This run uses the ASAP7 PDK with modified .lib files. The gates' delay, capacitance and power values were changed, so the results differ from those of the original ASAP7. The other PDK files (.lef, .gds, wire RC) are unchanged.

$ cat config.mk
export PLATFORM = asap7
export DESIGN_NAME = pred_ctrl
export DESIGN_NICKNAME = d
export VERILOG_FILES = /design/src/rtl/pred_ctrl.sv
export SDC_FILE = /design/constraint.sdc
export NUM_CORES = 1
export LEC_CHECK = 0
export BUFFER_PORTS_ARGS = -buffer_cell BUFx4_ASAP7_75t_R
export CORE_MARGIN = 1.5
export CORE_UTILIZATION = 60
export CORNER = WC
export CTS_CLUSTER_SIZE = 10
export DETAILED_ROUTE_END_ITERATION = 12
export PLACE_DENSITY = 0.82
export SLEW_MARGIN = 20
export SYNTH_ARGS = -nofsm -noshare
export SYNTH_HDL_FRONTEND = slang
export SYNTH_SLANG_ARGS = --single-unit
export WC_NLDM_LIB_FILES = /design/modified/asap7sc7p5t_AO_RVT_SS_nldm_211120.lib /design/modified/asap7sc7p5t_INVBUF_RVT_SS_nldm_220122.lib /design/modified/asap7sc7p5t_OA_RVT_SS_nldm_211120.lib /design/modified/asap7sc7p5t_SIMPLE_RVT_SS_nldm_211120.lib /design/modified/asap7sc7p5t_SEQ_RVT_SS_nldm_220123.lib
$ cat constraint.sdc
# times in ps, capacitances in fF
create_clock -name i_clk -period 530 [get_ports i_clk]
set_clock_uncertainty 15 [all_clocks]
set_input_delay 159 -clock i_clk [delete_from_list [all_inputs] [get_ports i_clk]]
set_output_delay 159 -clock i_clk [all_outputs]
set_load 0.5 [all_outputs]
$ cat src/rtl/pred_ctrl.sv
// Sequencer for a causal-predictor frame compressor: read cur/up/left pixels, predict, write residual.
// Optional PRED_CTRL_STALL_EN adds i_mem_ready so each read holds until the memory accepts it.
module pred_ctrl #(
   parameter int IMG_W  = 512,
   parameter int IMG_H  = 512,
   parameter int ADDR_W = 18
) (
   input  logic              i_clk,
   input  logic              i_rst,
   input  logic              i_start,
   input  logic [1:0]        i_mode,
`ifdef PRED_CTRL_STALL_EN
   input  logic              i_mem_ready,
`endif
   output logic              o_rd_en,
   output logic [ADDR_W-1:0] o_rd_addr,
   output logic              o_load_cur,
   output logic              o_load_up,
   output logic              o_load_left,
   output logic              o_load_pred,
   output logic [2:0]        o_opcode,
   output logic              o_wr_en,
   output logic [ADDR_W-1:0] o_wr_addr,
   output logic              o_first_row,
   output logic              o_first_col,
   output logic              o_busy,
   output logic              o_done
);

   localparam int CW = (IMG_W > 1) ? $clog2(IMG_W) : 1;
   localparam int RW = $clog2(IMG_H + 1);

   localparam logic [CW-1:0]     COL_LAST = CW'(IMG_W - 1);
   localparam logic [ADDR_W-1:0] LIN_LAST = ADDR_W'(IMG_W * IMG_H - 1);
   localparam logic [ADDR_W-1:0] ROW_STEP = ADDR_W'(IMG_W);

   localparam logic [1:0] M_AVG  = 2'd0;
   localparam logic [1:0] M_LEFT = 2'd1;
   localparam logic [1:0] M_UP   = 2'd2;

   localparam logic [2:0] OP_NOP  = 3'b000;
   localparam logic [2:0] OP_D1   = 3'b001;
   localparam logic [2:0] OP_D2   = 3'b010;
   localparam logic [2:0] OP_AVG  = 3'b100;
   localparam logic [2:0] OP_SUB2 = 3'b110;

   typedef enum logic [3:0] {
      S_IDLE    = 4'd0,
      S_CUR_RD  = 4'd1,
      S_CUR_LD  = 4'd2,
      S_UP_RD   = 4'd3,
      S_UP_LD   = 4'd4,
      S_LEFT_RD = 4'd5,
      S_LEFT_LD = 4'd6,
      S_PRED    = 4'd7,
      S_RES     = 4'd8,
      S_DONE    = 4'd9
   } state_t;

   state_t            r_state;
   logic [CW-1:0]     r_col;
   logic [RW-1:0]     r_row;
   logic [ADDR_W-1:0] r_lin;
   logic [1:0]        r_mode;

   logic              r_rd_en;
   logic [ADDR_W-1:0] r_rd_addr;
   logic              r_load_cur;
   logic              r_load_up;
   logic              r_load_left;
   logic              r_load_pred;
   logic [2:0]        r_opcode;
   logic              r_wr_en;
   logic [ADDR_W-1:0] r_wr_addr;
   logic              r_busy;
   logic              r_done;

   logic              w_accept;
   logic              w_need_up;
   logic              w_need_left;
   logic [2:0]        w_pred_op;

`ifdef PRED_CTRL_STALL_EN
   assign w_accept = i_mem_ready;
`else
   assign w_accept = 1'b1;
`endif

   // Neighbour needs depend only on the pixel position and latched mode, so they
   // stay stable for the whole pixel and also select the PRED opcode.
   assign w_need_up   = (r_row != '0) && ((r_mode == M_AVG) || (r_mode == M_UP));
   assign w_need_left = (r_col != '0) && ((r_mode == M_AVG) || (r_mode == M_LEFT));

   always_comb begin
      w_pred_op = OP_NOP;
      if (w_need_up && w_need_left) w_pred_op = OP_AVG;
      else if (w_need_up)           w_pred_op = OP_D2;
      else if (w_need_left)         w_pred_op = OP_D1;
   end

   // Outputs are registered for the state being entered, so each strobe lines up
   // with the cycle its state is occupied.
   always_ff @(posedge i_clk) begin
      if (i_rst) begin
         r_state     <= S_IDLE;
         r_col       <= '0;
         r_row       <= '0;
         r_lin       <= '0;
         r_mode      <= '0;
         r_rd_en     <= 1'b0;
         r_rd_addr   <= '0;
         r_load_cur  <= 1'b0;
         r_load_up   <= 1'b0;
         r_load_left <= 1'b0;
         r_load_pred <= 1'b0;
         r_opcode    <= OP_NOP;
         r_wr_en     <= 1'b0;
         r_wr_addr   <= '0;
         r_busy      <= 1'b0;
         r_done      <= 1'b0;
      end else begin
         r_rd_en     <= 1'b0;
         r_rd_addr   <= '0;
         r_load_cur  <= 1'b0;
         r_load_up   <= 1'b0;
         r_load_left <= 1'b0;
         r_load_pred <= 1'b0;
         r_opcode    <= OP_NOP;
         r_wr_en     <= 1'b0;
         r_wr_addr   <= '0;
         r_busy      <= 1'b1;
         r_done      <= 1'b0;

         case (r_state)
            S_IDLE: begin
               r_busy <= 1'b0;
               if (i_start) begin
                  r_state   <= S_CUR_RD;
                  r_col     <= '0;
                  r_row     <= '0;
                  r_lin     <= '0;
                  r_mode    <= i_mode;
                  r_busy    <= 1'b1;
                  r_rd_en   <= 1'b1;
                  r_rd_addr <= '0;
               end
            end

            S_CUR_RD: begin
               if (w_accept) begin
                  r_state    <= S_CUR_LD;
                  r_load_cur <= 1'b1;
               end else begin
                  r_rd_en   <= 1'b1;
                  r_rd_addr <= r_rd_addr;
               end
            end

            S_CUR_LD: begin
               if (w_need_up) begin
                  r_state   <= S_UP_RD;
                  r_rd_en   <= 1'b1;
                  r_rd_addr <= r_lin - ROW_STEP;
               end else if (w_need_left) begin
                  r_state   <= S_LEFT_RD;
                  r_rd_en   <= 1'b1;
                  r_rd_addr <= r_lin - ADDR_W'(1);
               end else begin
                  r_state     <= S_PRED;
                  r_load_pred <= 1'b1;
                  r_opcode    <= w_pred_op;
               end
            end

            S_UP_RD: begin
               if (w_accept) begin
                  r_state   <= S_UP_LD;
                  r_load_up <= 1'b1;
               end else begin
                  r_rd_en   <= 1'b1;
                  r_rd_addr <= r_rd_addr;
               end
            end

            S_UP_LD: begin
               if (w_need_left) begin
                  r_state   <= S_LEFT_RD;
                  r_rd_en   <= 1'b1;
                  r_rd_addr <= r_lin - ADDR_W'(1);
               end else begin
                  r_state     <= S_PRED;
                  r_load_pred <= 1'b1;
                  r_opcode    <= w_pred_op;
               end
            end

            S_LEFT_RD: begin
               if (w_accept) begin
                  r_state     <= S_LEFT_LD;
                  r_load_left <= 1'b1;
               end else begin
                  r_rd_en   <= 1'b1;
                  r_rd_addr <= r_rd_addr;
               end
            end

            S_LEFT_LD: begin
               r_state     <= S_PRED;
               r_load_pred <= 1'b1;
               r_opcode    <= w_pred_op;
            end

            S_PRED: begin
               r_state   <= S_RES;
               r_wr_en   <= 1'b1;
               r_opcode  <= OP_SUB2;
               r_wr_addr <= r_lin;
            end

            S_RES: begin
               r_lin <= r_lin + ADDR_W'(1);
               if (r_col == COL_LAST) begin
                  r_col <= '0;
                  r_row <= r_row + RW'(1);
               end else begin
                  r_col <= r_col + CW'(1);
               end
               if (r_lin == LIN_LAST) begin
                  r_state <= S_DONE;
                  r_done  <= 1'b1;
               end else begin
                  r_state   <= S_CUR_RD;
                  r_rd_en   <= 1'b1;
                  r_rd_addr <= r_lin + ADDR_W'(1);
               end
            end

            S_DONE: begin
               r_state <= S_IDLE;
               r_busy  <= 1'b0;
            end

            default: begin
               r_state <= S_IDLE;
               r_busy  <= 1'b0;
            end
         endcase
      end
   end

   assign o_rd_en     = r_rd_en;
   assign o_rd_addr   = r_rd_addr;
   assign o_load_cur  = r_load_cur;
   assign o_load_up   = r_load_up;
   assign o_load_left = r_load_left;
   assign o_load_pred = r_load_pred;
   assign o_opcode    = r_opcode;
   assign o_wr_en     = r_wr_en;
   assign o_wr_addr   = r_wr_addr;
   assign o_busy      = r_busy;
   assign o_done      = r_done;
   // Edge flags only mean something while a frame is running; forced low in IDLE.
   assign o_first_row = r_busy && (r_row == '0);
   assign o_first_col = r_busy && (r_col == '0);

endmodule
$ cat asap7_excerpts/config.mk
# Excerpt of asap7/config.mk
# A value set with ?= is a default, which the design's own settings replace.
export DONT_USE_CELLS          = *x1p*_ASAP7* *xp*_ASAP7*
export DONT_USE_CELLS          += SDF* ICG*
export IO_PLACER_H             ?= M4
export IO_PLACER_V             ?= M5
export PLACE_DENSITY ?= 0.60
export MIN_ROUTING_LAYER       ?= M2
export MIN_CLK_ROUTING_LAYER   ?= M4
export MAX_ROUTING_LAYER       ?= M7
$ cat asap7_excerpts/tech.lef
# Excerpt of asap7/lef/asap7_tech_1x_201209.lef
LAYER M1
  TYPE ROUTING ;
  DIRECTION VERTICAL ;
  PITCH 0.036 ;
  WIDTH 0.018 ;
END M1
LAYER M2
  TYPE ROUTING ;
  DIRECTION HORIZONTAL ;
  WIDTH 0.018 ;
  PITCH 0.045 0.036 ;
END M2
LAYER M3
  TYPE ROUTING ;
  DIRECTION VERTICAL ;
  PITCH 0.036 ;
  WIDTH 0.018 ;
END M3
LAYER M4
  TYPE ROUTING ;
  DIRECTION HORIZONTAL ;
  PITCH 0.048 ;
  WIDTH 0.024 ;
END M4
LAYER M5
  TYPE ROUTING ;
  DIRECTION VERTICAL ;
  PITCH 0.048 ;
  WIDTH 0.024 ;
END M5
LAYER M6
  TYPE ROUTING ;
  DIRECTION HORIZONTAL ;
  PITCH 0.064 ;
  WIDTH 0.032 ;
END M6
LAYER M7
  TYPE ROUTING ;
  DIRECTION VERTICAL ;
  PITCH 0.064 ;
  WIDTH 0.032 ;
  TYPE ROUTING ;
  DIRECTION VERTICAL ;
END M7
# Excerpt of asap7/lef/asap7sc7p5t_28_R_1x_220121a.lef
SITE asap7sc7p5t
  CLASS CORE ;
  SIZE 0.054 BY 0.270 ;
END asap7sc7p5t
$ cat asap7_excerpts/setRC.tcl
# Excerpt of asap7/setRC.tcl
# kohm/um and fF/um, for estimates until the routed wires are extracted.
set_layer_rc -layer M2 -resistance 4.62311E-02 -capacitance 1.84542E-01
set_layer_rc -layer M3 -resistance 3.63251E-02 -capacitance 1.53955E-01
set_layer_rc -layer M4 -resistance 2.03083E-02 -capacitance 1.89434E-01
set_layer_rc -layer M5 -resistance 1.93005E-02 -capacitance 1.71593E-01
set_layer_rc -layer M6 -resistance 1.18619E-02 -capacitance 1.76146E-01
set_layer_rc -layer M7 -resistance 1.25311E-02 -capacitance 1.47030E-01
set_wire_rc -signal -resistance 3.23151E-02 -capacitance 1.73323E-01
set_wire_rc -clock -resistance 5.13971E-02 -capacitance 1.44549E-01
$ cat asap7_excerpts/modified/cells.lib
/* Modified .lib (not the original ASAP7 values) */
/* An excerpt, not the whole library; the values are the modified ones that the flow read. Cells:
   for some kinds of gate, the type with the most instances after synthesis of run 1. Some cells of
   the worst setup path after layout of run 1 are included. Delay tables are given for some arcs of
   that path, cut to the rows and columns near its slews and loads. The other tables are samples,
   cut to their first index points. Units and nominal conditions, the same in each file, are given
   once. Other cells, attributes and tables are omitted. */
/* /design/modified/asap7sc7p5t_AO_RVT_SS_nldm_211120.lib (modified) */
library (asap7sc7p5t_AO_RVT_SS_nldm_211120) {
  delay_model : table_lookup;
  capacitive_load_unit (1,ff);
  leakage_power_unit : "1pW";
  time_unit : "1ps";
  voltage_unit : "1V";
  input_threshold_pct_fall : 50;
  input_threshold_pct_rise : 50;
  nom_voltage : 0.63;
  output_threshold_pct_fall : 50;
  output_threshold_pct_rise : 50;
  slew_lower_threshold_pct_fall : 10;
  slew_lower_threshold_pct_rise : 10;
  slew_upper_threshold_pct_fall : 90;
  slew_upper_threshold_pct_rise : 90;
  lu_table_template (delay_template_7x7_x1) {
    variable_1 : input_net_transition;
    variable_2 : total_output_net_capacitance;
  }
  cell (AO21x1_ASAP7_75t_R) {
    area : 0.08748;
    leakage_power () {
      value : 957.342;
    }
    pin (Y) {
      direction : output;
      function : "(A1 * A2) + (B)";
      timing () {
        related_pin : "A1";
        timing_sense : positive_unate;
        timing_type : combinational;
        cell_rise (delay_template_7x7_x1) {
          index_1 ("5, 10");
          index_2 ("0.72, 1.44");
          values ( \
            "14.7182, 17.8502", \
            "15.4714, 18.6052" \
          );
        }
      }
    }
    pin (A1) {
      direction : input;
      capacitance : 0.473346;
    }
    pin (A2) {
      direction : input;
      capacitance : 0.485992;
    }
    pin (B) {
      direction : input;
      capacitance : 0.48681;
    }
  }
}
/* /design/modified/asap7sc7p5t_INVBUF_RVT_SS_nldm_220122.lib (modified) */
library (asap7sc7p5t_INVBUF_RVT_SS_nldm_211120) {
  lu_table_template (delay_template_7x7_x1) {
    variable_1 : input_net_transition;
    variable_2 : total_output_net_capacitance;
  }
  power_lut_template (power_template_7x7_x1) {
    variable_1 : input_transition_time;
    variable_2 : total_output_net_capacitance;
  }
  cell (BUFx2_ASAP7_75t_R) {
    area : 0.0729;
    leakage_power () {
      value : 1301.27;
    }
    pin (Y) {
      direction : output;
      function : "A";
      internal_power () {
        related_pin : "A";
        rise_power (power_template_7x7_x1) {
          index_1 ("5, 10, 20");
          index_2 ("1.44, 2.88");
          values ( \
            "0.117763, 0.123127", \
            "0.116135, 0.121319", \
            "0.112553, 0.116946" \
          );
        }
      }
    }
    pin (A) {
      direction : input;
      capacitance : 0.440655;
    }
  }
  cell (BUFx4_ASAP7_75t_R) {
    area : 0.10206;
    pin (Y) {
      direction : output;
      function : "A";
      timing () {
        related_pin : "A";
        timing_sense : positive_unate;
        timing_type : combinational;
        cell_rise (delay_template_7x7_x1) {
          index_1 ("5, 10, 20, 40");
          index_2 ("2.88, 5.76");
          values ( \
            "34.8533, 41.0518", \
            "36.6528, 42.8847", \
            "40.4331, 46.6504", \
            "48.4217, 54.6005" \
          );
        }
      }
    }
    pin (A) {
      direction : input;
      capacitance : 0.444905;
    }
  }
  cell (INVx1_ASAP7_75t_R) {
    area : 0.04374;
    leakage_power () {
      value : 360.651;
    }
    pin (Y) {
      direction : output;
      function : "!A";
      timing () {
        related_pin : "A";
        timing_sense : negative_unate;
        timing_type : combinational;
        cell_rise (delay_template_7x7_x1) {
          index_1 ("5, 10, 20");
          index_2 ("0.72, 1.44, 2.88");
          values ( \
            "6.2597, 9.21268, 15.0436", \
            "7.37447, 10.3478, 16.1854", \
            "9.5823, 12.6181, 18.4688" \
          );
        }
      }
    }
    pin (A) {
      direction : input;
      capacitance : 0.4688;
    }
  }
}
/* /design/modified/asap7sc7p5t_OA_RVT_SS_nldm_211120.lib (modified) */
library (asap7sc7p5t_OA_RVT_SS_nldm_211120) {
  lu_table_template (delay_template_7x7_x1) {
    variable_1 : input_net_transition;
    variable_2 : total_output_net_capacitance;
  }
  power_lut_template (power_template_7x7_x1) {
    variable_1 : input_transition_time;
    variable_2 : total_output_net_capacitance;
  }
  cell (OA21x2_ASAP7_75t_R) {
    area : 0.10206;
    leakage_power () {
      value : 998.272;
    }
    pin (Y) {
      direction : output;
      function : "(A1 * B) + (A2 * B)";
      timing () {
        related_pin : "A1";
        timing_sense : positive_unate;
        timing_type : combinational;
        cell_rise (delay_template_7x7_x1) {
          index_1 ("5, 10");
          index_2 ("1.44, 2.88, 5.76");
          values ( \
            "20.8361, 24.8397, 31.8274", \
            "21.8926, 25.9016, 32.8916" \
          );
        }
      }
      internal_power () {
        related_pin : "B";
        when : "(!A1 * A2)";
        rise_power (power_template_7x7_x1) {
          index_1 ("5, 10, 20");
          index_2 ("1.44, 2.88, 5.76");
          values ( \
            "0.128018, 0.133642, 0.138882", \
            "0.126227, 0.131653, 0.136982", \
            "0.123202, 0.128115, 0.133437" \
          );
        }
      }
    }
    pin (A1) {
      direction : input;
      capacitance : 0.420664;
    }
    pin (A2) {
      direction : input;
      capacitance : 0.445198;
    }
    pin (B) {
      direction : input;
      capacitance : 0.435919;
    }
  }
}
/* /design/modified/asap7sc7p5t_SIMPLE_RVT_SS_nldm_211120.lib (modified) */
library (asap7sc7p5t_SIMPLE_RVT_SS_nldm_211120) {
  lu_table_template (delay_template_7x7_x1) {
    variable_1 : input_net_transition;
    variable_2 : total_output_net_capacitance;
  }
  cell (AND3x1_ASAP7_75t_R) {
    area : 0.08748;
    leakage_power () {
      value : 603.12;
    }
    pin (Y) {
      direction : output;
      function : "(A * B * C)";
      timing () {
        related_pin : "B";
        timing_sense : positive_unate;
        timing_type : combinational;
        cell_rise (delay_template_7x7_x1) {
          index_1 ("20, 40, 80");
          index_2 ("0.72, 1.44");
          values ( \
            "32.5044, 37.6154", \
            "36.6089, 41.6921", \
            "43.2592, 48.557" \
          );
        }
      }
    }
    pin (A) {
      direction : input;
      capacitance : 0.499288;
    }
    pin (B) {
      direction : input;
      capacitance : 0.465131;
    }
    pin (C) {
      direction : input;
      capacitance : 0.464412;
    }
  }
  cell (AND3x2_ASAP7_75t_R) {
    area : 0.10206;
    pin (Y) {
      direction : output;
      function : "(A * B * C)";
      timing () {
        related_pin : "C";
        timing_sense : positive_unate;
        timing_type : combinational;
        cell_rise (delay_template_7x7_x1) {
          index_1 ("20, 40");
          index_2 ("1.44, 2.88");
          values ( \
            "38.9485, 44.7303", \
            "42.3268, 47.9785" \
          );
        }
      }
    }
    pin (A) {
      direction : input;
      capacitance : 0.498742;
    }
    pin (B) {
      direction : input;
      capacitance : 0.463629;
    }
    pin (C) {
      direction : input;
      capacitance : 0.493422;
    }
  }
  cell (AND4x1_ASAP7_75t_R) {
    area : 0.10206;
    pin (Y) {
      direction : output;
      function : "(A * B * C * D)";
      timing () {
        related_pin : "D";
        timing_sense : positive_unate;
        timing_type : combinational;
        cell_rise (delay_template_7x7_x1) {
          index_1 ("40, 80, 160");
          index_2 ("0.72, 1.44");
          values ( \
            "43.3181, 48.9592", \
            "48.0143, 53.8485", \
            "55.3638, 61.3139" \
          );
        }
      }
    }
    pin (A) {
      direction : input;
      capacitance : 0.503286;
    }
    pin (B) {
      direction : input;
      capacitance : 0.464956;
    }
    pin (C) {
      direction : input;
      capacitance : 0.461651;
    }
    pin (D) {
      direction : input;
      capacitance : 0.479098;
    }
  }
  cell (NAND2x1_ASAP7_75t_R) {
    area : 0.08748;
    leakage_power () {
      value : 397.761;
    }
    pin (Y) {
      direction : output;
      function : "(!A) + (!B)";
      timing () {
        related_pin : "A";
        timing_sense : negative_unate;
        timing_type : combinational;
        cell_rise (delay_template_7x7_x1) {
          index_1 ("5, 10, 20");
          index_2 ("0.72, 1.44, 2.88");
          values ( \
            "12.8318, 16.9005, 24.8667", \
            "14.2412, 18.345, 26.3441", \
            "17.2739, 21.3527, 29.3521" \
          );
        }
      }
    }
    pin (A) {
      direction : input;
      capacitance : 1.12838;
    }
    pin (B) {
      direction : input;
      capacitance : 1.12782;
    }
  }
  cell (NOR2x1_ASAP7_75t_R) {
    area : 0.08748;
    leakage_power () {
      value : 811.518;
    }
    pin (Y) {
      direction : output;
      function : "(!A * !B)";
      timing () {
        related_pin : "A";
        timing_sense : negative_unate;
        timing_type : combinational;
        cell_rise (delay_template_7x7_x1) {
          index_1 ("5, 10, 20");
          index_2 ("0.72, 1.44, 2.88");
          values ( \
            "15.1997, 20.2683, 30.2949", \
            "16.9787, 22.0849, 32.1527", \
            "20.0584, 25.2028, 35.3318" \
          );
        }
      }
    }
    pin (A) {
      direction : input;
      capacitance : 1.06243;
    }
    pin (B) {
      direction : input;
      capacitance : 1.07989;
    }
  }
  cell (OR3x1_ASAP7_75t_R) {
    area : 0.08748;
    leakage_power () {
      value : 889.288;
    }
    pin (Y) {
      direction : output;
      function : "(A) + (B) + (C)";
      timing () {
        related_pin : "A";
        timing_sense : positive_unate;
        timing_type : combinational;
        cell_rise (delay_template_7x7_x1) {
          index_1 ("5, 10");
          index_2 ("0.72, 1.44");
          values ( \
            "15.0156, 18.8196", \
            "16.3769, 20.1996" \
          );
        }
      }
    }
    pin (A) {
      direction : input;
      capacitance : 0.598605;
    }
    pin (B) {
      direction : input;
      capacitance : 0.556884;
    }
    pin (C) {
      direction : input;
      capacitance : 0.557452;
    }
  }
  cell (XNOR2x2_ASAP7_75t_R) {
    area : 0.16038;
    leakage_power () {
      value : 1574.38;
    }
    pin (Y) {
      direction : output;
      function : "(A * B) + (!A * !B)";
      timing () {
        related_pin : "A";
        timing_sense : positive_unate;
        timing_type : combinational;
        when : "B";
        cell_rise (delay_template_7x7_x1) {
          index_1 ("5, 10");
          index_2 ("1.44, 2.88");
          values ( \
            "22.5581, 26.7212", \
            "23.4943, 27.6589" \
          );
        }
      }
    }
    pin (A) {
      direction : input;
      capacitance : 0.884147;
    }
    pin (B) {
      direction : input;
      capacitance : 0.841615;
    }
  }
}
/* /design/modified/asap7sc7p5t_SEQ_RVT_SS_nldm_220123.lib (modified) */
library (asap7sc7p5t_SEQ_RVT_SS_nldm_220123) {
  lu_table_template (delay_template_7x7) {
    variable_1 : input_net_transition;
    variable_2 : total_output_net_capacitance;
  }
  power_lut_template (passive_power_template_7x1) {
    variable_1 : input_transition_time;
  }
  cell (DFFHQNx1_ASAP7_75t_R) {
    area : 0.2916;
    leakage_power () {
      value : 1637.08;
    }
    pin (QN) {
      direction : output;
      function : "IQN";
      timing () {
        related_pin : "CLK";
        timing_sense : non_unate;
        timing_type : rising_edge;
        cell_rise (delay_template_7x7) {
          index_1 ("10, 20, 40");
          index_2 ("2.88, 5.76, 11.52");
          values ( \
            "82.6776, 101.885, 136.467", \
            "86.0178, 105.233, 139.808", \
            "92.2039, 111.416, 145.995" \
          );
        }
      }
    }
    pin (CLK) {
      direction : input;
      capacitance : 0.477903;
      internal_power () {
        when : "(!D * !QN)";
        fall_power (passive_power_template_7x1) {
          index_1 ("5, 10, 20");
          values ( \
            "0.473867, 0.471659, 0.467357" \
          );
        }
      }
    }
    pin (D) {
      direction : input;
      capacitance : 0.561457;
    }
    ff (IQN,IQNN) {
      clocked_on : "CLK";
      next_state : "!D";
    }
  }
}
Results with the modified .lib:
# Cells and area after synthesis of run 1, for the excerpt's cell types
[synth_cells_by_type]
columns = ["lib_cell", "n", "total_area_um2"]
rows = [
  ["DFFHQNx1", 90, 26.244],
  ["INVx1", 77, 3.368],
  ["BUFx2", 69, 5.030],
  ["NOR2x1", 40, 3.499],
  ["OA21x2", 37, 3.776],
  ["AND3x1", 32, 2.799],
  ["AO21x1", 29, 2.537],
  ["OR3x1", 26, 2.274],
  ["NAND2x1", 25, 2.187],
  ["AND4x1", 13, 1.327],
  ["XNOR2x2", 11, 1.764],
  ["other types (22)", 150, 17.132],
  ["total", 599, 71.938],
]

# Cell delays on the worst setup path of the routed design of run 1
# Loads are pin plus wire capacitance. Wire resistance can move a delay away from a plain table lookup.
[layout_launch]
kind = "reg2out"
launch_clock_arrival_ps = 96.1
[layout_arcs]
columns = ["lib_cell", "pins", "edge_in_out", "input_wire_delay_ps", "in_slew_ps", "fanout", "load_cap_fF", "arc_delay_ps", "out_arrival_ps"]
rows = [
  ["DFFHQNx1", "CLK to QN", "rise to rise", 0.0, 39.9, 5, 3.23, 94.4, 190.6],
  ["AND4x1", "D to Y", "rise to rise", 0.2, 58.5, 1, 0.80, 46.1, 236.9],
  ["AND3x2", "C to Y", "rise to rise", 0.1, 21.1, 3, 2.49, 43.3, 280.2],
  ["AND3x1", "B to Y", "rise to rise", 0.2, 27.2, 1, 0.65, 33.5, 313.9],
  ["BUFx4", "A to Y", "rise to rise", 0.1, 16.7, 1, 0.78, 34.6, 348.6],
]
[layout_capture]
arrival_time_ps = 348.7
t_required_ps = 356.0
setup_slack_ps = 7.3

Results with the modified .lib:
==> flow_summary.yaml, run 1 <==
floorplanning:
  design.die.area_um2: 195
  rows: 40
  core_area_um2: 118
  pin_count: 54
  fp.dieH_um: 13.9
  die_width_um: 13.9
  initial_core_util_pct: 61.1
critical_path:
  r2r_cells: 7
  worstSetupPathType: "reg2out"
  r2r_end: "o_rd_addr[9]$_SDFF_PP0_"
  start_kind: "flop"
  required_ps: 356
  rrSetupSlack_ps: 73
  cp_top_family: "simple AND/OR/NAND/NOR gates"
  cp_slowest_stage_delay_ps: 94
  endpoint_kind: "output pin"
  path_buf_inv: 1
  cp.arrival_ps: 349
  timing.rr.start: "r_lin[4]$_SDFFE_PP0P_"
  path_max_fanout: 5
  crit_chain: "AND4x1 -> AND3x2 -> AND3x1 -> BUFx4"
  cpMaxStageDelayCell: "DFFHQNx1"
synth:
  synth_area_leader_cell: "DFFHQNx1"
  async_reset_ff_share_pct: 0
  syn_nets: 604
  netlist_area_um2: 71.9
  synthCells: 599
  synth.area.top_cells: "DFFHQNx1 (36%), BUFx2 (7.0%), OA21x2 (5.2%), NOR2x1 (4.9%), INVx1 (4.7%)"
  yosys_warnings: 1
  synth_cell_types: 33
  synth_flop_cell: "DFFHQNx1"
  synth.avg_cell_area_um2: 0.120
  synth-seq-cells: 90
  synth_top_area_share_pct: 36.5
  yosysSeqAreaShare_pct: 36.5
clock_network:
  cts_buffers: 9
  clk_pin_slew_ps: 41
  cts_root_buffer: "BUFx4"
  cts_tree: "built"
  clk_latency_ps: 97
  htreeDepth: 3
  cts.sinks: 90
  clockBufferDepth: 2
finish:
  fin_nets: 617
  diodes: 0
  fillerInstances: 585
  synthToLayoutAreaGrowth_pct: 8.49
  layout-drive-gt1-share_pct: 32.9
  fin_util_pct: 66.3
placed_design:
  pre_cts_ws_ps: 81.0
  portBuffers: 53
  routabilityCongestion: 0.541
  dp_hpwl_um: 911
detailed_routing:
  dr.first_iter.drc_count: 152
  wirelength_mm: 1.30
  final_antenna_net_count: 0
  dr.pass1.iters: 4
  vias_per_cell: 7.18
  num_vias: 5003
  drc: 0
  wire_per_inst_um: 1.87
power_and_ir_drop:
  power_density_mw_per_mm2: 3970
  peakVddDrop_mv: 2.51
  total_power_uw: 310
  sw_frac_of_total_pct: 24.8
  power_switching_uw: 76.7
  seq_power_share_pct: 55.3
  p_leak_nw: 626
  combinationalPowerShare_pct: 14.6
  p_int_uw: 232
  p_clk_share_pct: 30.1
hold_path:
  worstHoldPathType: "reg2reg"
  min-delay-start: "r_row[8]$_SDFFE_PP0P_"
  worstHoldPathCells: 1
  hold_end: "r_row[8]$_SDFFE_PP0P_"
global_route:
  grt_max_degree: 34
  use_m3_pct: 17.2
  grt_pass1_vias: 4632
  groute.layer.m4.usage_pct: 2.51
  grt_util_all_layers_pct: 8.08
  overflow: 0
  grt_pass1_wl_mm: 2.12
  grt-busiest-layer: "M2"
  m2_usage_pct: 17.6
outcome:
  status: "finished clean"
sta:
  finalSetupViolCount: 0
  slew_viol_final: 0
  min_period_ps: 523
  max_freq_mhz: 1910
  tightest_slew_ps: 176
  slew_headroom_pct: 44.9
  finalHoldViolCount: 0
  fin_crit_sh_pct: 98.6
  worst_slack_ps: 7.32
flow_run:
  maxCapViolCount: 0
==> sequential cells by signal, summed over array words and instances, names as in the netlist, 2 cells and up <==
name / count
r_state: 4
o_rd_addr: 18
r_col: 9
r_lin: 18
o_opcode: 3
r_row: 10
r_mode: 2
o_wr_addr: 18
==> per-layer routing <==
| layer | up-vias | routed length (um) |
|---|---|---|
| M1 | 2016 | - |
| M2 | 2624 | 473 |
| M4 | 47 | 128 |
| M5 | 0 | 29 |
| M3 | 316 | 673 |
| M7 | - | 0 |
| M6 | 0 | 0 |
==> Yosys cell counts, drive strengths merged, types with 3 or more instances <==
| cell type | number |
|---|---|
| DFFHQN | 90 |
| INV | 77 |
| BUF | 76 |
| NOR2 | 40 |
| OA21 | 37 |
| AND3 | 32 |
| AO21 | 29 |
| AND2 | 28 |
| OR3 | 26 |
| NAND2 | 25 |
| AOI21 | 19 |
| OA211 | 16 |
| OAI21 | 15 |
| OR4 | 14 |
| AND4 | 13 |
| AO32 | 12 |
| XNOR2 | 11 |
| OR2 | 9 |
| AND5 | 6 |
| AO221 | 4 |
| OR5 | 4 |
| XOR2 | 4 |
| OAI22 | 3 |
==> how the worst max path moves through the flow <==
stage	start	endpoint	slack, ps	cells past startpoint
final	r_col[6]$_SDFFE_PP0P_	o_first_col	7	4
after global routing	r_col[6]$_SDFFE_PP0P_	o_first_col	-2	4
after CTS	r_col[6]$_SDFFE_PP0P_	o_first_col	3	4
after detailed placement	r_lin[4]$_SDFFE_PP0P_	o_rd_addr[9]$_SDFF_PP0_	81	7
after global placement	r_lin[4]$_SDFFE_PP0P_	o_rd_addr[9]$_SDFF_PP0_	86	7
after floorplan	r_lin[4]$_SDFFE_PP0P_	o_rd_addr[0]$_SDFF_PP0_	99	8
==> worst register-to-register path, delay by kind of cell (launching register included) <==
kind            cells  stage delay (ps)
compound gates      2               39
buf+inv             1               56
simple gates        3              187
xor+xnor            1               37
flops               1              107
==> power groups by stage <==
stage | combinational (mW) | clock (mW) | sequential, mW
2_1_floorplan | 0.0404 | 0 | 0.178
3_3_place_gp | 0.0443 | 0 | 0.178
3_5_place_dp | 0.0448 | 0 | 0.179
4_1_cts | 0.0450 | 0.0941 | 0.171
5_1_grt | 0.0474 | 0.0988 | 0.171
6_report | 0.0453 | 0.0932 | 0.171
==> cell usage in the layout, fill, tap and decap left out, drive strengths merged <==
cell / synthesis / layout
OAI22: 3 / 3
DFFHQN: 90 / 90
AO32: 12 / 12
AO21: 29 / 29
OR2: 9 / 9
INV: 77 / 81
AO221: 4 / 4
OR4: 14 / 14
OR5: 4 / 4
NAND2: 25 / 25
OA21: 37 / 37
NOR3: 1 / 1
AND2: 28 / 28
AOI21: 19 / 19
OAI21: 15 / 15
OA31: 1 / 1
XNOR2: 11 / 11
BUF: 76 / 90
AND3: 32 / 32
AOI211: 2 / 2
AO211: 1 / 1
AND5: 6 / 6
AO31: 1 / 1
NOR2: 40 / 40
AO22: 1 / 1
AND4: 13 / 13
OA211: 16 / 16
OR3: 26 / 26
XOR2: 4 / 4
NAND3: 2 / 2
==> final cells by class <==
| class | instances | area (um^2) | share of cell area [%] |
|---|---|---|---|
| multi-input cells | 356 | 36.6 | 46.9 |
| flip-flops and latches | 90 | 26.3 | 33.6 |
| repair buffers | 78 | 7.65 | 9.81 |
| inverters | 77 | 3.37 | 4.32 |
| well taps | 80 | 2.33 | 2.99 |
| clock buffers | 12 | 1.65 | 2.11 |
| clock inverters | 4 | 0.204 | 0.262 |
==> metrics by stage <==
step,hold WS [ps],TNS (ps),instances,cell area [um^2]
after floorplan,55.3,0,599,71.9
after global placement,60.9,0,674,75.5
after detailed placement,63.9,0,674,75.5
after CTS,62.4,0,690,77.4
after global routing,65.4,-2.21,697,78.0
final,61.4,0,697,78.0
==> cells by family (layout without fill, tap and decap cells) <==
| family | Yosys count | after routing | share of synthesized area, % |
|---|---|---|---|
| buffers and inverters | 153 | 171 | 12.7 |
| AO/OA/AOI/OAI | 141 | 141 | 21.9 |
| AND/OR/NAND/NOR | 200 | 200 | 25.6 |
| flip-flops | 90 | 90 | 36.5 |
| XOR/XNOR | 15 | 15 | 3.34 |
==> what timing repair did <==
| action | CTS | global route |
|---|---|---|
| setup buffers | 0 | 7 |
| endpoints found under the setup margin | 1 | 2 |
| endpoints found under the hold margin | 0 | 0 |
| gates cloned | 0 | 0 |
| hold buffers | 0 | 0 |
| gates resized for setup | 1 | 3 |
Power figures use the tool's default switching activity.
==> run 2: changes to the inputs <==
--- a/config.mk
+++ b/config.mk
@@ -5,6 +5,7 @@
 export SDC_FILE = /design/constraint.sdc
 export NUM_CORES = 1
 export LEC_CHECK = 0
+export ABC_AREA = 1
 export BUFFER_PORTS_ARGS = -buffer_cell BUFx4_ASAP7_75t_R
 export CORE_MARGIN = 1.5
 export CORE_UTILIZATION = 60
Results with the modified .lib:
==> flow_summary.yaml, run 2 <==
sta:
  slew_viol_final: 0
  slew_headroom_pct: 40.3
  setup-tns-final_ps: 0
  tightest_slew_ps: 191
  rsz0062_at_grt: "no"
  min_period_ps: 511
  max_freq_mhz: 1960
  finalSetupViolCount: 0
  fin_crit_sh_pct: 96.3
  finalHoldViolCount: 0
detailed_routing:
  final_antenna_net_count: 0
  wl_m3_um: 697
  dr.first_iter.drc_count: 102
  wirelength_mm: 1.41
  dr.pass1.iters: 3
  drc: 0
  vias_per_cell: 6.86
  num_vias: 5230
  wire_per_inst_um: 1.85
  dr_wl_m4_um: 122
  m2_length_um: 545
critical_path:
  start_kind: "flop"
  cpMaxStageDelayCell: "DFFHQNx1"
  cp.arrival_ps: 337
  path_max_fanout: 4
  crit_chain: "AND2x2 -> AND4x1 -> AND3x1 -> BUFx4f"
  cp_slowest_stage_delay_ps: 90
  endpoint_kind: "output pin"
  worstSetupPathType: "reg2out"
  required_ps: 356
synth:
  ys_top_cells_by_count: "INVx1 (126), DFFHQNx1 (90), AOI21x1 (80), AND3x1 (50), AND2x2 (39)"
  synth_area_leader_cell: "DFFHQNx1"
  synth.avg_cell_area_um2: 0.120
  synth_cell_types: 32
  netlist_area_um2: 76.1
  yosysMostFrequentCell: "INVx1"
  syn_nets: 642
  synth_flop_cell: "DFFHQNx1"
  async_reset_ff_share_pct: 0
  synth_top_area_share_pct: 34.5
  yosys_warnings: 1
  yosysSeqAreaShare_pct: 34.5
  synth-seq-cells: 90
  synthCells: 637
  synth.area.top_cells: "DFFHQNx1 (34%), AOI21x1 (12%), INVx1 (7.2%), AND3x1 (5.7%), AND2x2 (4.5%)"
floorplanning:
  pin_count: 54
  rows: 41
  core_area_um2: 124
  die_width_um: 14.3
  initial_core_util_pct: 61.2
  design.die.area_um2: 203
  fp.dieH_um: 14.3
global_route:
  overflow: 0
  grt_max_degree: 22
  grt_pass1_vias: 4814
  grt_pass1_wl_mm: 2.32
  grt_util_all_layers_pct: 8.49
finish:
  finalNonFillerCells: 762
  final_cell_mix: "INVx1 (127), DFFHQNx1 (90), AOI21x1 (80)"
  fillerInstances: 631
  synthToLayoutAreaGrowth_pct: 10.0
  fin_util_pct: 67.4
  fin_nets: 680
  diodes: 0
  final_common_cell: "INVx1"
  layout-drive-gt1-share_pct: 25.4
clock_network:
  cts_tree: "built"
  cts_root_buffer: "BUFx4"
  clockBufferDepth: 2
  cts_buffers: 9
  clk_pin_slew_ps: 44
  clk_latency_ps: 100
  htreeDepth: 3
  cts_hold_buf: 0
  cts.sinks: 90
placed_design:
  routabilityCongestion: 0.573
  portBuffers: 53
  dp.cells: 738
  dp_hpwl_mm: 1.05
flow_run:
  maxCapViolCount: 0
power_and_ir_drop:
  p_leak_nw: 675
  power_density_mw_per_mm2: 5350
  peakVddDrop_mv: 3.84
outcome:
  status: "finished clean"
hold_path:
  worstHoldPathType: "reg2reg"
[run 2: critical path, delay by kind of cell, from the launching register on]
| family | cells | cell delay [ps] |
|---|---|---|
| DFF | 1 | 90 |
| and+or+nand+nor | 3 | 121 |
| buffers and inverters | 1 | 26 |
[run 2: power by group]
part           internal (mW)  switching (mW)  total (mW)  leakage, nW
logic                 0.0506          0.0790       0.130          517
registers              0.181         0.00629       0.187          119
clock network         0.0757          0.0545       0.130         40.2
[run 2: layout make-up]
type | instances | area (um^2) | area share [%]
repair buffers | 67 | 6.77 | 8.08
clock inverters | 2 | 0.117 | 0.139
clock buffers | 14 | 2.81 | 3.36
inverters | 131 | 5.80 | 6.93
multi-input cells | 376 | 39.6 | 47.3
flip-flops and latches | 90 | 26.2 | 31.3
well taps | 82 | 2.39 | 2.85
[run 2: metal layers]
layer  vias to the layer above  GRT usage [%]  part of all wire, %
M7                           -              0                    0
M5                           0           3.01                  2.9
M3                         314           16.6                   50
M1                        2120              -                    -
M2                        2747           19.7                   39
M4                          49           2.03                  8.7
M6                           0              0                    0
[run 2: repair_timing]
action                     4_1_cts  5_1_grt
setup buffers                    0        8
resized for setup                0        1
setup endpoints to repair        0        2
[run 2: stage by stage]
stage          worst slack, ps  area [um^2]  total power [mW]  hold WS [ps]
2_1_floorplan              147         76.1             0.320          48.4
3_3_place_gp              94.8         80.1             0.320          50.5
3_5_place_dp              86.3         80.1             0.323          52.1
4_1_cts                   2.30         83.0             0.448          52.2
5_1_grt                   3.75         83.8             0.461          56.4
6_report                  19.4         83.8             0.448          53.4
[run 2: final timing paths]
kind | from | end | slack (ps) | cells after the start
worst min register to register | r_row[8]$_SDFFE_PP0P_ | r_row[8]$_SDFFE_PP0P_ | 53 | 1
worst max-delay path | r_row[0]$_SDFFE_PP0P_ | o_first_row | 19 | 4
worst min-delay path | r_row[8]$_SDFFE_PP0P_ | r_row[8]$_SDFFE_PP0P_ | 53 | 1
worst max register to register | r_state[0]$_SDFFE_PP0P_ | o_rd_addr[17]$_SDFF_PP0_ | 115 | 5
[run 2: kinds of logic after synthesis]
kind of cell | after synthesis | share of synthesized area [%]
buf+inv | 171 | 13.5
flops | 90 | 34.5
simple gates | 192 | 24.0
xor+xnor | 6 | 1.26
compound gates | 178 | 26.8
==> run 3: changes to the inputs <==
--- a/config.mk
+++ b/config.mk
@@ -7,7 +7,6 @@
 export LEC_CHECK = 0
 export ABC_AREA = 1
 export BUFFER_PORTS_ARGS = -buffer_cell BUFx4_ASAP7_75t_R
-export CORE_MARGIN = 1.5
 export CORE_UTILIZATION = 60
 export CORNER = WC
 export CTS_CLUSTER_SIZE = 10
Results with the modified .lib:
==> flow_summary.yaml, run 3 (synthesis gave the netlist of run 2 again) <==
detailed_routing:
  num_vias: 5314
  drc: 0
  wirelength_mm: 1.39
  dr.first_iter.drc_count: 97
  wire_per_inst_um: 1.82
  dr_wl_m4_um: 115
  final_antenna_net_count: 0
  wl_m3_um: 703
  dr.pass1.iters: 3
  m2_length_um: 539
  vias_per_cell: 6.96
floorplanning:
  fp.dieH_um: 13.3
  rows: 41
  die_width_um: 13.3
  pin_count: 54
  design.die.area_um2: 176
  core_area_um2: 124
  initial_core_util_pct: 61.2
sta:
  finalSetupViolCount: 0
  rsz0062_at_grt: "no"
  fin_crit_sh_pct: 96.3
  min_period_ps: 510
  slew_headroom_pct: 36.6
  finalHoldViolCount: 0
  slew_viol_final: 0
  max_freq_mhz: 1960
  setup-tns-final_ps: 0
  tightest_slew_ps: 203
critical_path:
  r2r_end: "r_lin[17]$_SDFFE_PP0P_"
  r2r_cells: 6
  path_max_fanout: 3
  required_ps: 356
  cp.arrival_ps: 336
  start_kind: "flop"
  rrSetupSlack_ps: 111
  timing.rr.start: "r_lin[0]$_SDFFE_PP0P_"
  endpoint_kind: "output pin"
  worstSetupPathType: "reg2out"
global_route:
  grt_max_degree: 22
  overflow: 0
  grt_util_all_layers_pct: 9.77
  grt_pass1_vias: 4796
  grt_pass1_wl_mm: 2.26
finish:
  final_common_cell: "INVx1"
  diodes: 0
  final-seq-area_um2: 26.2
  layout-drive-gt1-share_pct: 25.5
  multi_input_area_um2: 39.6
  fin_nets: 682
  final_cell_mix: "INVx1 (128), DFFHQNx1 (90), AOI21x1 (80)"
  synthToLayoutAreaGrowth_pct: 9.14
  postLayoutCellArea_um2: 83.1
  fillerInstances: 657
power_and_ir_drop:
  power_density_mw_per_mm2: 4970
  peakVddDrop_mv: 3.77
  seq_power_share_pct: 45.4
  combinationalPowerShare_pct: 31.7
  p_leak_nw: 660
  p_int_uw: 272
  p_clk_share_pct: 23.0
  power_switching_uw: 140
  sw_frac_of_total_pct: 33.9
placed_design:
  portBuffers: 53
  placed_area_um2: 80.1
  dp_hpwl_mm: 1.04
  routabilityCongestion: 0.573
flow_run:
  maxCapViolCount: 0
clock_network:
  clk_pin_slew_ps: 44
  cts_root_buffer: "BUFx4"
  cts.sinks: 90
  clockBufferDepth: 2
  htreeDepth: 3
  cts_buffers: 9
  clk_latency_ps: 99
  cts_tree: "built"
  cts_hold_buf: 0
  cts_resized: 0
  cts_setup_buffers: 0
hold_path:
  worstHoldPathType: "reg2reg"
  hold_end: "r_row[8]$_SDFFE_PP0P_"
  worstHoldPathCells: 1
  min-delay-start: "r_row[8]$_SDFFE_PP0P_"
outcome:
  status: "finished clean"
[run 3: cell type report]
cell class | count | share of cell area (%)
repair buffers | 69 | 8.34
well taps | 82 | 2.88
clock buffers | 11 | 1.81
clock inverters | 5 | 0.702
multi-input cells | 376 | 47.7
flip-flops and latches | 90 | 31.6
inverters | 131 | 6.98
[run 3: power groups by stage]
stage               Clock (mW)  Combinational (mW)  Sequential, mW
floorplan                    0               0.127           0.193
global route             0.101               0.136           0.188
detailed placement           0               0.128           0.195
CTS                     0.0964               0.128           0.188
finish                  0.0948               0.131           0.187
global placement             0               0.126           0.195
[run 3: worst max path at each step]
| stage | start | end | slack [ps] | cells past startpoint |
|---|---|---|---|---|
| floorplan | i_rst | o_wr_addr[11]$_SDFF_PP0_ | 147 | 5 |
| global placement | i_rst | o_wr_addr[13]$_SDFF_PP0_ | 82 | 4 |
| detailed placement | i_rst | o_wr_addr[10]$_SDFF_PP0_ | 83 | 4 |
| CTS | r_row[0]$_SDFFE_PP0P_ | o_first_row | 6 | 4 |
| global route | r_row[7]$_SDFFE_PP0P_ | o_first_row | 4 | 4 |
| finish | r_col[1]$_SDFFE_PP0P_ | o_first_col | 20 | 4 |
[run 3: worst max-delay path, cell delays in order (launching register included)]
cell      delay (ps)
DFFHQNx1          88
AND2x2            35
AND4x1            45
AND3x1            35
BUFx4             34
[run 3: layer usage]
| metal | vias to the layer above | share of wire (%) | track usage, % |
|---|---|---|---|
| M2 | 2825 | 39 | 22.7 |
| M4 | 40 | 8.2 | 1.91 |
| M6 | 0 | 0 | 0 |
| M1 | 2124 | - | - |
| M7 | - | 0 | 0 |
| M3 | 325 | 50 | 19.9 |
| M5 | 0 | 2.6 | 3.15 |
[run 3: metrics by stage]
step	cells	util [%]	power [mW]	hold slack [ps]	setup slack (ps)
global placement	738	64.4	0.321	51.2	82.3
finish	764	66.8	0.413	51.9	19.7
global route	764	66.8	0.425	53.3	3.86
CTS	754	66.1	0.412	51.2	5.71
floorplan	637	-	0.320	48.4	147
detailed placement	738	64.4	0.323	52.6	83.0
